File: src/rtl/line_card_port_config_pkg.sv
// Shared register map for the line card port configuration block.
// Offsets, global page index and VLAN_CFG bit positions feed software header generation.
package line_card_port_config_pkg;

    localparam int unsigned APB_DATA_W    = 32;
    localparam int unsigned PORT_IDX_W    = 5;
    localparam int unsigned REG_IDX_W     = 3;
    localparam int unsigned VLAN_ID_MAX_W = 12;
    localparam int unsigned GEN_W         = 16;

    localparam logic [PORT_IDX_W-1:0] GLOBAL_PAGE = 5'd31;

    // Per-port page
    localparam logic [REG_IDX_W-1:0] REG_VLAN_CFG   = 3'd0;
    localparam logic [REG_IDX_W-1:0] REG_DROP_COUNT = 3'd1;
    localparam logic [REG_IDX_W-1:0] REG_ACTIVE_CFG = 3'd2;

    // Global page
    localparam logic [REG_IDX_W-1:0] REG_COMMIT     = 3'd0;
    localparam logic [REG_IDX_W-1:0] REG_GENERATION = 3'd1;
    localparam logic [REG_IDX_W-1:0] REG_INFO       = 3'd2;

    localparam int unsigned VLAN_CFG_DROP_TAGGED_BIT   = 31;
    localparam int unsigned VLAN_CFG_DROP_UNTAGGED_BIT = 30;
    localparam int unsigned COMMIT_BIT                 = 0;

    typedef struct packed {
        logic                     drop_tagged;
        logic                     drop_untagged;
        logic [VLAN_ID_MAX_W-1:0] vlan;
    } port_cfg_t;

    function automatic logic [APB_DATA_W-1:0] pack_cfg(input port_cfg_t cfg);
        logic [APB_DATA_W-1:0] w;
        w                             = '0;
        w[VLAN_CFG_DROP_TAGGED_BIT]   = cfg.drop_tagged;
        w[VLAN_CFG_DROP_UNTAGGED_BIT] = cfg.drop_untagged;
        w[VLAN_ID_MAX_W-1:0]          = cfg.vlan;
        return w;
    endfunction

endpackage

File: src/rtl/APB.sv
// APB register bus bundle; the block is a zero-wait-state completer.
interface APB #(
    parameter int unsigned ADDR_WIDTH = 12,
    parameter int unsigned DATA_WIDTH = 32
);
    logic                  pclk;
    logic                  preset_n;
    logic                  psel;
    logic                  penable;
    logic                  pwrite;
    logic [ADDR_WIDTH-1:0] paddr;
    logic [DATA_WIDTH-1:0] pwdata;
    logic [DATA_WIDTH-1:0] prdata;
    logic                  pready;
    logic                  pslverr;

    modport completer (
        input  pclk, preset_n, psel, penable, pwrite, paddr, pwdata,
        output prdata, pready, pslverr
    );

    modport requester (
        input  pclk, preset_n, prdata, pready, pslverr,
        output psel, penable, pwrite, paddr, pwdata
    );
endinterface

File: src/rtl/SatReadClearCounter.sv
// Saturating event counter with a clear that wins over the count but keeps a coincident event.
module SatReadClearCounter #(
    parameter int unsigned WIDTH = 32
) (
    input  logic             clk,
    input  logic             rst_n,
    input  logic             inc,
    input  logic             clr,
    output logic [WIDTH-1:0] count
);

    logic [WIDTH-1:0] count_q;
    logic [WIDTH-1:0] count_d;

    always_comb begin
        count_d = count_q;
        if (clr) begin
            count_d = WIDTH'(inc);
        end else if (inc && (count_q != '1)) begin
            count_d = count_q + WIDTH'(1);
        end
    end

    always_ff @(posedge clk or negedge rst_n) begin
        if (!rst_n) begin
            count_q <= '0;
        end else begin
            count_q <= count_d;
        end
    end

    assign count = count_q;

endmodule

File: src/rtl/line_card_port_config.sv
// Per-port VLAN / drop-policy configuration with shadow/active double buffering,
// atomic commit, generation counter and read-to-clear drop counters over APB.
module line_card_port_config
    import line_card_port_config_pkg::*;
#(
    parameter int unsigned NUM_PORTS  = 24,
    parameter int unsigned VLAN_WIDTH = 12,
    parameter int unsigned CTR_WIDTH  = 32
) (
    APB.completer                                apb,
    input  logic [NUM_PORTS-1:0]                 drop_event,
    output logic [NUM_PORTS-1:0][VLAN_WIDTH-1:0] port_vlan,
    output logic [NUM_PORTS-1:0]                 port_drop_tagged,
    output logic [NUM_PORTS-1:0]                 port_drop_untagged,
    output logic                                 config_updated
);

    if (NUM_PORTS < 1 || NUM_PORTS > 31) begin : g_bad_num_ports
        $error("NUM_PORTS must be within 1..31");
    end
    if (VLAN_WIDTH < 1 || VLAN_WIDTH > VLAN_ID_MAX_W) begin : g_bad_vlan_width
        $error("VLAN_WIDTH must be within 1..12");
    end
    if (CTR_WIDTH < 8 || CTR_WIDTH > 32) begin : g_bad_ctr_width
        $error("CTR_WIDTH must be within 8..32");
    end
    if ($bits(apb.prdata) != APB_DATA_W) begin : g_bad_data_width
        $error("APB DATA_WIDTH must be 32");
    end

    localparam logic [APB_DATA_W-1:0] INFO_WORD =
        {14'd0, 6'(CTR_WIDTH), 4'(VLAN_WIDTH), 8'(NUM_PORTS)};

    port_cfg_t             shadow_q [NUM_PORTS];
    port_cfg_t             active_q [NUM_PORTS];
    logic [GEN_W-1:0]      gen_q;
    logic                  config_updated_q;
    logic [CTR_WIDTH-1:0]  drop_count [NUM_PORTS];

    logic                  access_c;
    logic [PORT_IDX_W-1:0] port_c;
    logic [REG_IDX_W-1:0]  reg_c;
    logic                  global_c;
    logic                  port_ok_c;
    logic                  err_c;
    logic                  ok_c;
    logic                  shadow_we_c;
    logic                  commit_c;
    logic [NUM_PORTS-1:0]  clr_c;
    port_cfg_t             new_cfg_c;
    port_cfg_t             sel_shadow_c;
    port_cfg_t             sel_active_c;
    logic [CTR_WIDTH-1:0]  sel_count_c;
    logic [APB_DATA_W-1:0] rdata_c;
    logic                  unused_c;

    assign access_c  = apb.psel && apb.penable;
    assign port_c    = apb.paddr[9:5];
    assign reg_c     = apb.paddr[4:2];
    assign global_c  = (port_c == GLOBAL_PAGE);
    assign port_ok_c = (32'(port_c) < NUM_PORTS);
    assign unused_c  = ^{apb.paddr, apb.pwdata};

    // Error classification: bad page, undefined reg, write to RO, read of COMMIT
    always_comb begin
        err_c = 1'b0;
        if (global_c) begin
            case (reg_c)
                REG_COMMIT:               err_c = !apb.pwrite;
                REG_GENERATION, REG_INFO: err_c = apb.pwrite;
                default:                  err_c = 1'b1;
            endcase
        end else if (!port_ok_c) begin
            err_c = 1'b1;
        end else begin
            case (reg_c)
                REG_VLAN_CFG:                   err_c = 1'b0;
                REG_DROP_COUNT, REG_ACTIVE_CFG: err_c = apb.pwrite;
                default:                        err_c = 1'b1;
            endcase
        end
    end

    assign ok_c        = access_c && !err_c;
    assign shadow_we_c = ok_c && !global_c && apb.pwrite && (reg_c == REG_VLAN_CFG);
    assign commit_c    = ok_c && global_c && apb.pwrite && (reg_c == REG_COMMIT)
                         && apb.pwdata[COMMIT_BIT];

    always_comb begin
        new_cfg_c               = '0;
        new_cfg_c.drop_tagged   = apb.pwdata[VLAN_CFG_DROP_TAGGED_BIT];
        new_cfg_c.drop_untagged = apb.pwdata[VLAN_CFG_DROP_UNTAGGED_BIT];
        new_cfg_c.vlan          = VLAN_ID_MAX_W'(apb.pwdata[VLAN_WIDTH-1:0]);
    end

    always_comb begin
        sel_shadow_c = '0;
        sel_active_c = '0;
        sel_count_c  = '0;
        for (int i = 0; i < NUM_PORTS; i++) begin
            if (port_c == PORT_IDX_W'(i)) begin
                sel_shadow_c = shadow_q[i];
                sel_active_c = active_q[i];
                sel_count_c  = drop_count[i];
            end
        end
    end

    always_comb begin
        rdata_c = '0;
        if (ok_c && !apb.pwrite) begin
            if (global_c) begin
                case (reg_c)
                    REG_GENERATION: rdata_c = APB_DATA_W'(gen_q);
                    REG_INFO:       rdata_c = INFO_WORD;
                    default:        rdata_c = '0;
                endcase
            end else begin
                case (reg_c)
                    REG_VLAN_CFG:   rdata_c = pack_cfg(sel_shadow_c);
                    REG_DROP_COUNT: rdata_c = APB_DATA_W'(sel_count_c);
                    REG_ACTIVE_CFG: rdata_c = pack_cfg(sel_active_c);
                    default:        rdata_c = '0;
                endcase
            end
        end
    end

    assign apb.pready  = access_c;
    assign apb.pslverr = access_c && err_c;
    assign apb.prdata  = rdata_c;

    // Shadow writes, atomic shadow->active copy and generation count
    always_ff @(posedge apb.pclk or negedge apb.preset_n) begin
        if (!apb.preset_n) begin
            for (int i = 0; i < NUM_PORTS; i++) begin
                shadow_q[i] <= '0;
                active_q[i] <= '0;
            end
            gen_q            <= '0;
            config_updated_q <= 1'b0;
        end else begin
            config_updated_q <= commit_c;
            if (commit_c) begin
                for (int i = 0; i < NUM_PORTS; i++) begin
                    active_q[i] <= shadow_q[i];
                end
                gen_q <= gen_q + GEN_W'(1);
            end
            for (int i = 0; i < NUM_PORTS; i++) begin
                if (shadow_we_c && (port_c == PORT_IDX_W'(i))) begin
                    shadow_q[i] <= new_cfg_c;
                end
            end
        end
    end

    for (genvar g = 0; g < NUM_PORTS; g++) begin : g_port
        assign clr_c[g] = ok_c && !apb.pwrite && !global_c && (reg_c == REG_DROP_COUNT)
                          && (port_c == PORT_IDX_W'(g));

        SatReadClearCounter #(
            .WIDTH (CTR_WIDTH)
        ) u_drop_ctr (
            .clk   (apb.pclk),
            .rst_n (apb.preset_n),
            .inc   (drop_event[g]),
            .clr   (clr_c[g]),
            .count (drop_count[g])
        );

        assign port_vlan[g]          = active_q[g].vlan[VLAN_WIDTH-1:0];
        assign port_drop_tagged[g]   = active_q[g].drop_tagged;
        assign port_drop_untagged[g] = active_q[g].drop_untagged;
    end

    assign config_updated = config_updated_q;

endmodule

File: src/flat_wrapper.sv
// flat-port wrapper written by rule: the top's interface ports become plain ports
module line_card_port_config_flat import line_card_port_config_pkg::*;
#(
    parameter int unsigned NUM_PORTS  = 24,
    parameter int unsigned VLAN_WIDTH = 12,
    parameter int unsigned CTR_WIDTH  = 32
)
  (drop_event, port_vlan, port_drop_tagged, port_drop_untagged, config_updated, apb_pclk, apb_preset_n, apb_psel, apb_penable, apb_pwrite, apb_paddr, apb_pwdata, apb_prdata, apb_pready, apb_pslverr);
  APB #(.ADDR_WIDTH(12), .DATA_WIDTH(32)) apb_i ();
  input  logic [NUM_PORTS-1:0] drop_event;
  output logic [NUM_PORTS-1:0][VLAN_WIDTH-1:0] port_vlan;
  output logic [NUM_PORTS-1:0] port_drop_tagged;
  output logic [NUM_PORTS-1:0] port_drop_untagged;
  output logic config_updated;
  input wire logic [$bits(apb_i.pclk)-1:0] apb_pclk;
  input wire logic [$bits(apb_i.preset_n)-1:0] apb_preset_n;
  input wire logic [$bits(apb_i.psel)-1:0] apb_psel;
  input wire logic [$bits(apb_i.penable)-1:0] apb_penable;
  input wire logic [$bits(apb_i.pwrite)-1:0] apb_pwrite;
  input wire logic [$bits(apb_i.paddr)-1:0] apb_paddr;
  input wire logic [$bits(apb_i.pwdata)-1:0] apb_pwdata;
  output wire logic [$bits(apb_i.prdata)-1:0] apb_prdata;
  output wire logic [$bits(apb_i.pready)-1:0] apb_pready;
  output wire logic [$bits(apb_i.pslverr)-1:0] apb_pslverr;
  assign apb_i.pclk = apb_pclk;
  assign apb_i.preset_n = apb_preset_n;
  assign apb_i.psel = apb_psel;
  assign apb_i.penable = apb_penable;
  assign apb_i.pwrite = apb_pwrite;
  assign apb_i.paddr = apb_paddr;
  assign apb_i.pwdata = apb_pwdata;
  assign apb_prdata = apb_i.prdata;
  assign apb_pready = apb_i.pready;
  assign apb_pslverr = apb_i.pslverr;
  line_card_port_config #(.NUM_PORTS(NUM_PORTS), .VLAN_WIDTH(VLAN_WIDTH), .CTR_WIDTH(CTR_WIDTH)) u_core (.apb(apb_i), .drop_event(drop_event), .port_vlan(port_vlan), .port_drop_tagged(port_drop_tagged), .port_drop_untagged(port_drop_untagged), .config_updated(config_updated));
endmodule
File: config.mk
export PLATFORM = asap7
export DESIGN_NAME = line_card_port_config_flat
export DESIGN_NICKNAME = d
export VERILOG_FILES = /design/src/rtl/line_card_port_config_pkg.sv /design/src/rtl/APB.sv /design/src/rtl/SatReadClearCounter.sv /design/src/rtl/line_card_port_config.sv /design/src/flat_wrapper.sv
export SDC_FILE = /design/constraint.sdc
export NUM_CORES = 2
export LEC_CHECK = 0
export BUFFER_PORTS_ARGS = -buffer_cell BUFx2_ASAP7_75t_R
export CAP_MARGIN = 20
export CELL_PAD_IN_SITES_DETAIL_PLACEMENT = 1
export CELL_PAD_IN_SITES_GLOBAL_PLACEMENT = 1
export CORE_MARGIN = 1
export CORE_UTILIZATION = 55
export CORNER = WC
export DETAILED_ROUTE_END_ITERATION = 10
export PLACE_DENSITY = 0.95
export SLEW_MARGIN = 20
export SYNTH_ARGS = -nofsm -noshare
export SYNTH_HDL_FRONTEND = slang
export SYNTH_SLANG_ARGS = --single-unit
File: constraint.sdc
# times in ps, capacitances in fF
create_clock -name apb_pclk -period 2100 [get_ports apb_pclk]
set_input_delay 210 -clock apb_pclk [delete_from_list [all_inputs] [get_ports apb_pclk]]
set_output_delay 210 -clock apb_pclk [all_outputs]
set_load 0.5 [all_outputs]
==> results.sh <==
export IMPL_post_cts_hold_buffer_count=0
export IMPL_startpoint_type="primary input"
export IMPL_globalRoute_totalOverflow=0
export IMPL_path_clk_slew_ps=22
export IMPL_clock_sink_count=1457
export IMPL_globalplace_congestion=0.6279
export IMPL_postSynthRegisterBits=1457
export IMPL_place_ws_ps=572.0
export IMPL_timing_hold_violations_final=0
export IMPL_syn_inst=7714
export IMPL_global_route_usage_over_all_layers_pct=18.00
export IMPL_required_ps=1890
export IMPL_ys_flop_type="DFFASRHQNx1"
export IMPL_grt_pass1_wl_um=51550
export IMPL_drive_above_1_share_pct=27.27
export IMPL_htreeDepth=3
export IMPL_worst_ir_drop_vdd_uv=814.3
export IMPL_detailedRoute_firstIterationViolations=3244
export IMPL_clockRootBuffer="BUFx16f"
export IMPL_p_seq_share_pct=46.2
export IMPL_syn2layout_area_growth_pct=10.58
export IMPL_hpwlAfterDp_um=25430
export IMPL_crit_type="primary input to output pin"
export IMPL_grt_start_max_net_pins=93
export IMPL_first_global_vias=80400
export IMPL_coreArea_um2=2092
export IMPL_cpMaxStageDelayCell="OR2x2"
export IMPL_synth_cell_area_um2=1158
export IMPL_timing_final_setup_violations=0
export IMPL_internal_power_w=0.001298
export IMPL_finish_cell_count_without_fillers=9704
export IMPL_final_max_slew_viol_count=0
export IMPL_synth_warning_count=1
export IMPL_timing_final_crit_share_pct=72.35
export IMPL_postCtsSetupRepairBufs=0
export IMPL_critical_path_max_stage_delay_ps=137
export IMPL_routed_via_count=90630
export IMPL_synth_cell_type_count=39
export IMPL_clockPowerShare_pct=30.9
export IMPL_final_antenna_net_count=0
export IMPL_hold_class="primary input to async pin"
export IMPL_cts_resized=0
export IMPL_busiest_layer="M2"
export IMPL_worstPathCellList="BUFx2 -> BUFx2 -> INVx2 -> BUFx2 -> NAND2x1 -> BUFx2 -> OR2x2 -> BUFx2 -> OA222x2 -> AO221x1 -> AO21x1 -> AND4x1 -> OAI22x1 -> BUFx2"
export IMPL_clock_skew_final_ps=16.40
export IMPL_via_per_instance_ratio=9.339
export IMPL_whs_ps=85.77
export IMPL_async_set_or_reset_flop_fraction_in_the_synthesized_netlist_pct=100.0
export IMPL_die_area_um2=2293
export IMPL_floorplan_initialDensity_pct=55.35
export IMPL_logic_pwr_share_pct=22.9
export IMPL_p_leak_nw=14210
export IMPL_tritonroute_pass_1_iters=6
export IMPL_critical_path_max_fanout=27
export IMPL_ios=444
export IMPL_m3_usage_pct=37.92
export IMPL_routed_wl_um=36030
export IMPL_setup_slack_ps=580.7
export IMPL_clk_path_buf_depth=3
export IMPL_setup_tns_ps=0
export IMPL_gr_usage_m2_pct=38.62
export IMPL_cts_made_buffers=82
export IMPL_synthTopCellsByArea="DFFASRHQNx1 48%, NAND2x1 4.8%, OA21x2 4.5%"
export IMPL_synth_top_cells_by_count="1,457 x DFFASRHQNx1, 631 x NAND2x1, 589 x BUFx2, 574 x AO21x1, 512 x OA21x2"
export IMPL_yosysTopAreaCellShare_pct=47.70
export IMPL_drc_errors=0
export IMPL_antennaDiodeCount=0
export IMPL_power_per_cell_area_nw_per_um2=1476
export IMPL_critical_path_most_common_cell="BUFx2"
export IMPL_wp_data_arrival_ps=1309
export IMPL_post_route_min_period_ps=1519
export IMPL_rsz0062_at_grt="no"
export IMPL_gr_usage_m4_pct=7.680
export IMPL_fp_dieW_um=47.88
export IMPL_die_y_um=47.88
export IMPL_sequential_share_of_the_synthesized_area_pct=47.70
export IMPL_finish_net_count=9289
export IMPL_max_slew_headroom_pct=3.764
export IMPL_power_share_switching_pct=30.61
export IMPL_synthDominantAreaCellType="DFFASRHQNx1"
export IMPL_post_synth_cell_area_avg_um2=0.1501
export IMPL_yosysMostFrequentCell="DFFASRHQNx1"
export IMPL_status="completed"
export IMPL_total_power_w=0.001891
export IMPL_numPlacedInstances=9534
export IMPL_port_buffers=421
export IMPL_cp_end_kind="output pin"
export IMPL_wl_per_cell_um=3.712
export IMPL_clk_insertion_delay_late_ps=146
export IMPL_cap_viol_max_count=0
export IMPL_slew_at_the_pin_closest_to_its_max_slew_limit_ps=308.0
export IMPL_tritoncts="done"
export IMPL_net_switching_power_w=0.0005788
export IMPL_fp_row_count=169
export IMPL_maxClockFrequency_mhz=658.2
==> path summary, 6_finish.rpt <==
| path | cells after the start | from | slack (ps) | to |
|---|---|---|---|---|
| setup reg to reg | 11 | u_core.g_port[6].u_drop_ctr.count[0] | 1199 | u_core.g_port[6].u_drop_ctr.count[10] |
| min in group apb_pclk | 1 | u_core.g_port[21].u_drop_ctr.count[25] | 93 | u_core.g_port[21].u_drop_ctr.count[25] |
| setup / recovery | 14 | apb_paddr[6] | 581 | apb_prdata[1] |
| hold / removal | 1 | apb_preset_n | 86 | u_core.gen_q[8] |
| hold reg to reg | 1 | u_core.g_port[21].u_drop_ctr.count[25] | 93 | u_core.g_port[21].u_drop_ctr.count[25] |
| max in group asynchronous | 6 | apb_preset_n | 1388 | u_core.port_drop_untagged[2] |
==> area by class of cell <==
class	count	area, um2
Multi-Input combinational cell	5243	544.1
Sequential cell	1457	552.3
Clock inverter	26	2.595
Clock buffer	123	41.10
Tie cell	1457	63.73
Inverter	423	18.59
Tap cell	423	12.33
Fill cell	14120	811.5
Timing Repair Buffer	552	45.74
==> flip-flops by register name (all words and copies together) (netlist names) <==
| register | flops |
|---|---|
| u_core.config_updated | 1 |
| u_core.g_port.u_drop_ctr.count | 768 |
| u_core.gen_q | 16 |
| u_core.port_drop_tagged | 24 |
| u_core.port_drop_untagged | 24 |
| u_core.port_vlan | 288 |
| u_core.shadow_q | 336 |
==> metal layers <==
layer	routed length, um	vias up
M7	10	-
M6	113	6
M5	1253	56
M4	6852	1062
M3	18280	10180
M2	9516	50470
M1	-	28860
==> cells by family after synthesis <==
group                      count (synthesis)  synth area share, %
AOI/OAI and AO/OA                       2129                21.23
other                                      1             0.003777
and+or+nand+nor                         2851                22.11
buffers and inverters                   1013                5.313
xor gates and xnor gates                 262                3.629
DFF                                     1457                47.70
adders and majority gates                  1              0.01133
==> metrics by stage <==
| step | cell area (um2) | utilization [%] |
|---|---|---|
| final | 1280 | 61.21 |
| after global routing | 1280 | 61.21 |
| after global placement | 1231 | 58.86 |
| after detailed placement | 1232 | 58.90 |
| after CTS | 1276 | 60.99 |
| after floorplan | 1222 | - |
==> critical path: cells and delay by family <==
kind            cells  cell delay (ps)
compound gates      4              200
simple gates        3              266
buf+inv             7              584
==> cell usage in the layout (no fill, tap or decap), drive strengths merged, types with 124 or more instances in the layout <==
master / synthesis / routed
AND2: 332 / 332
AO221: 124 / 124
OR4: 201 / 201
DFFASRHQN: 1457 / 1457
AO21: 574 / 574
OAI21: 221 / 221
OA222: 157 / 157
INV: 423 / 448
XOR2: 218 / 218
OA211: 189 / 189
TIEHI: 1 / 1457
OR2: 248 / 248
OA21: 512 / 512
BUF: 590 / 675
OR3: 433 / 433
NOR2: 419 / 419
AND3: 456 / 456
NAND2: 631 / 631
==> power groups by stage <==
| stage | Combinational [W] | Clock, W | Sequential [W] |
|---|---|---|---|
| after CTS | 0.000424 | 0.000580 | 0.000868 |
| after global placement | 0.000408 | 0 | 0.000871 |
| final | 0.000433 | 0.000585 | 0.000873 |
| after floorplan | 0.000371 | 0 | 0.000843 |
| after detailed placement | 0.000420 | 0 | 0.000878 |
| after global routing | 0.000446 | 0.000600 | 0.000878 |
Note: power is estimated with default switching activity, not from simulation.
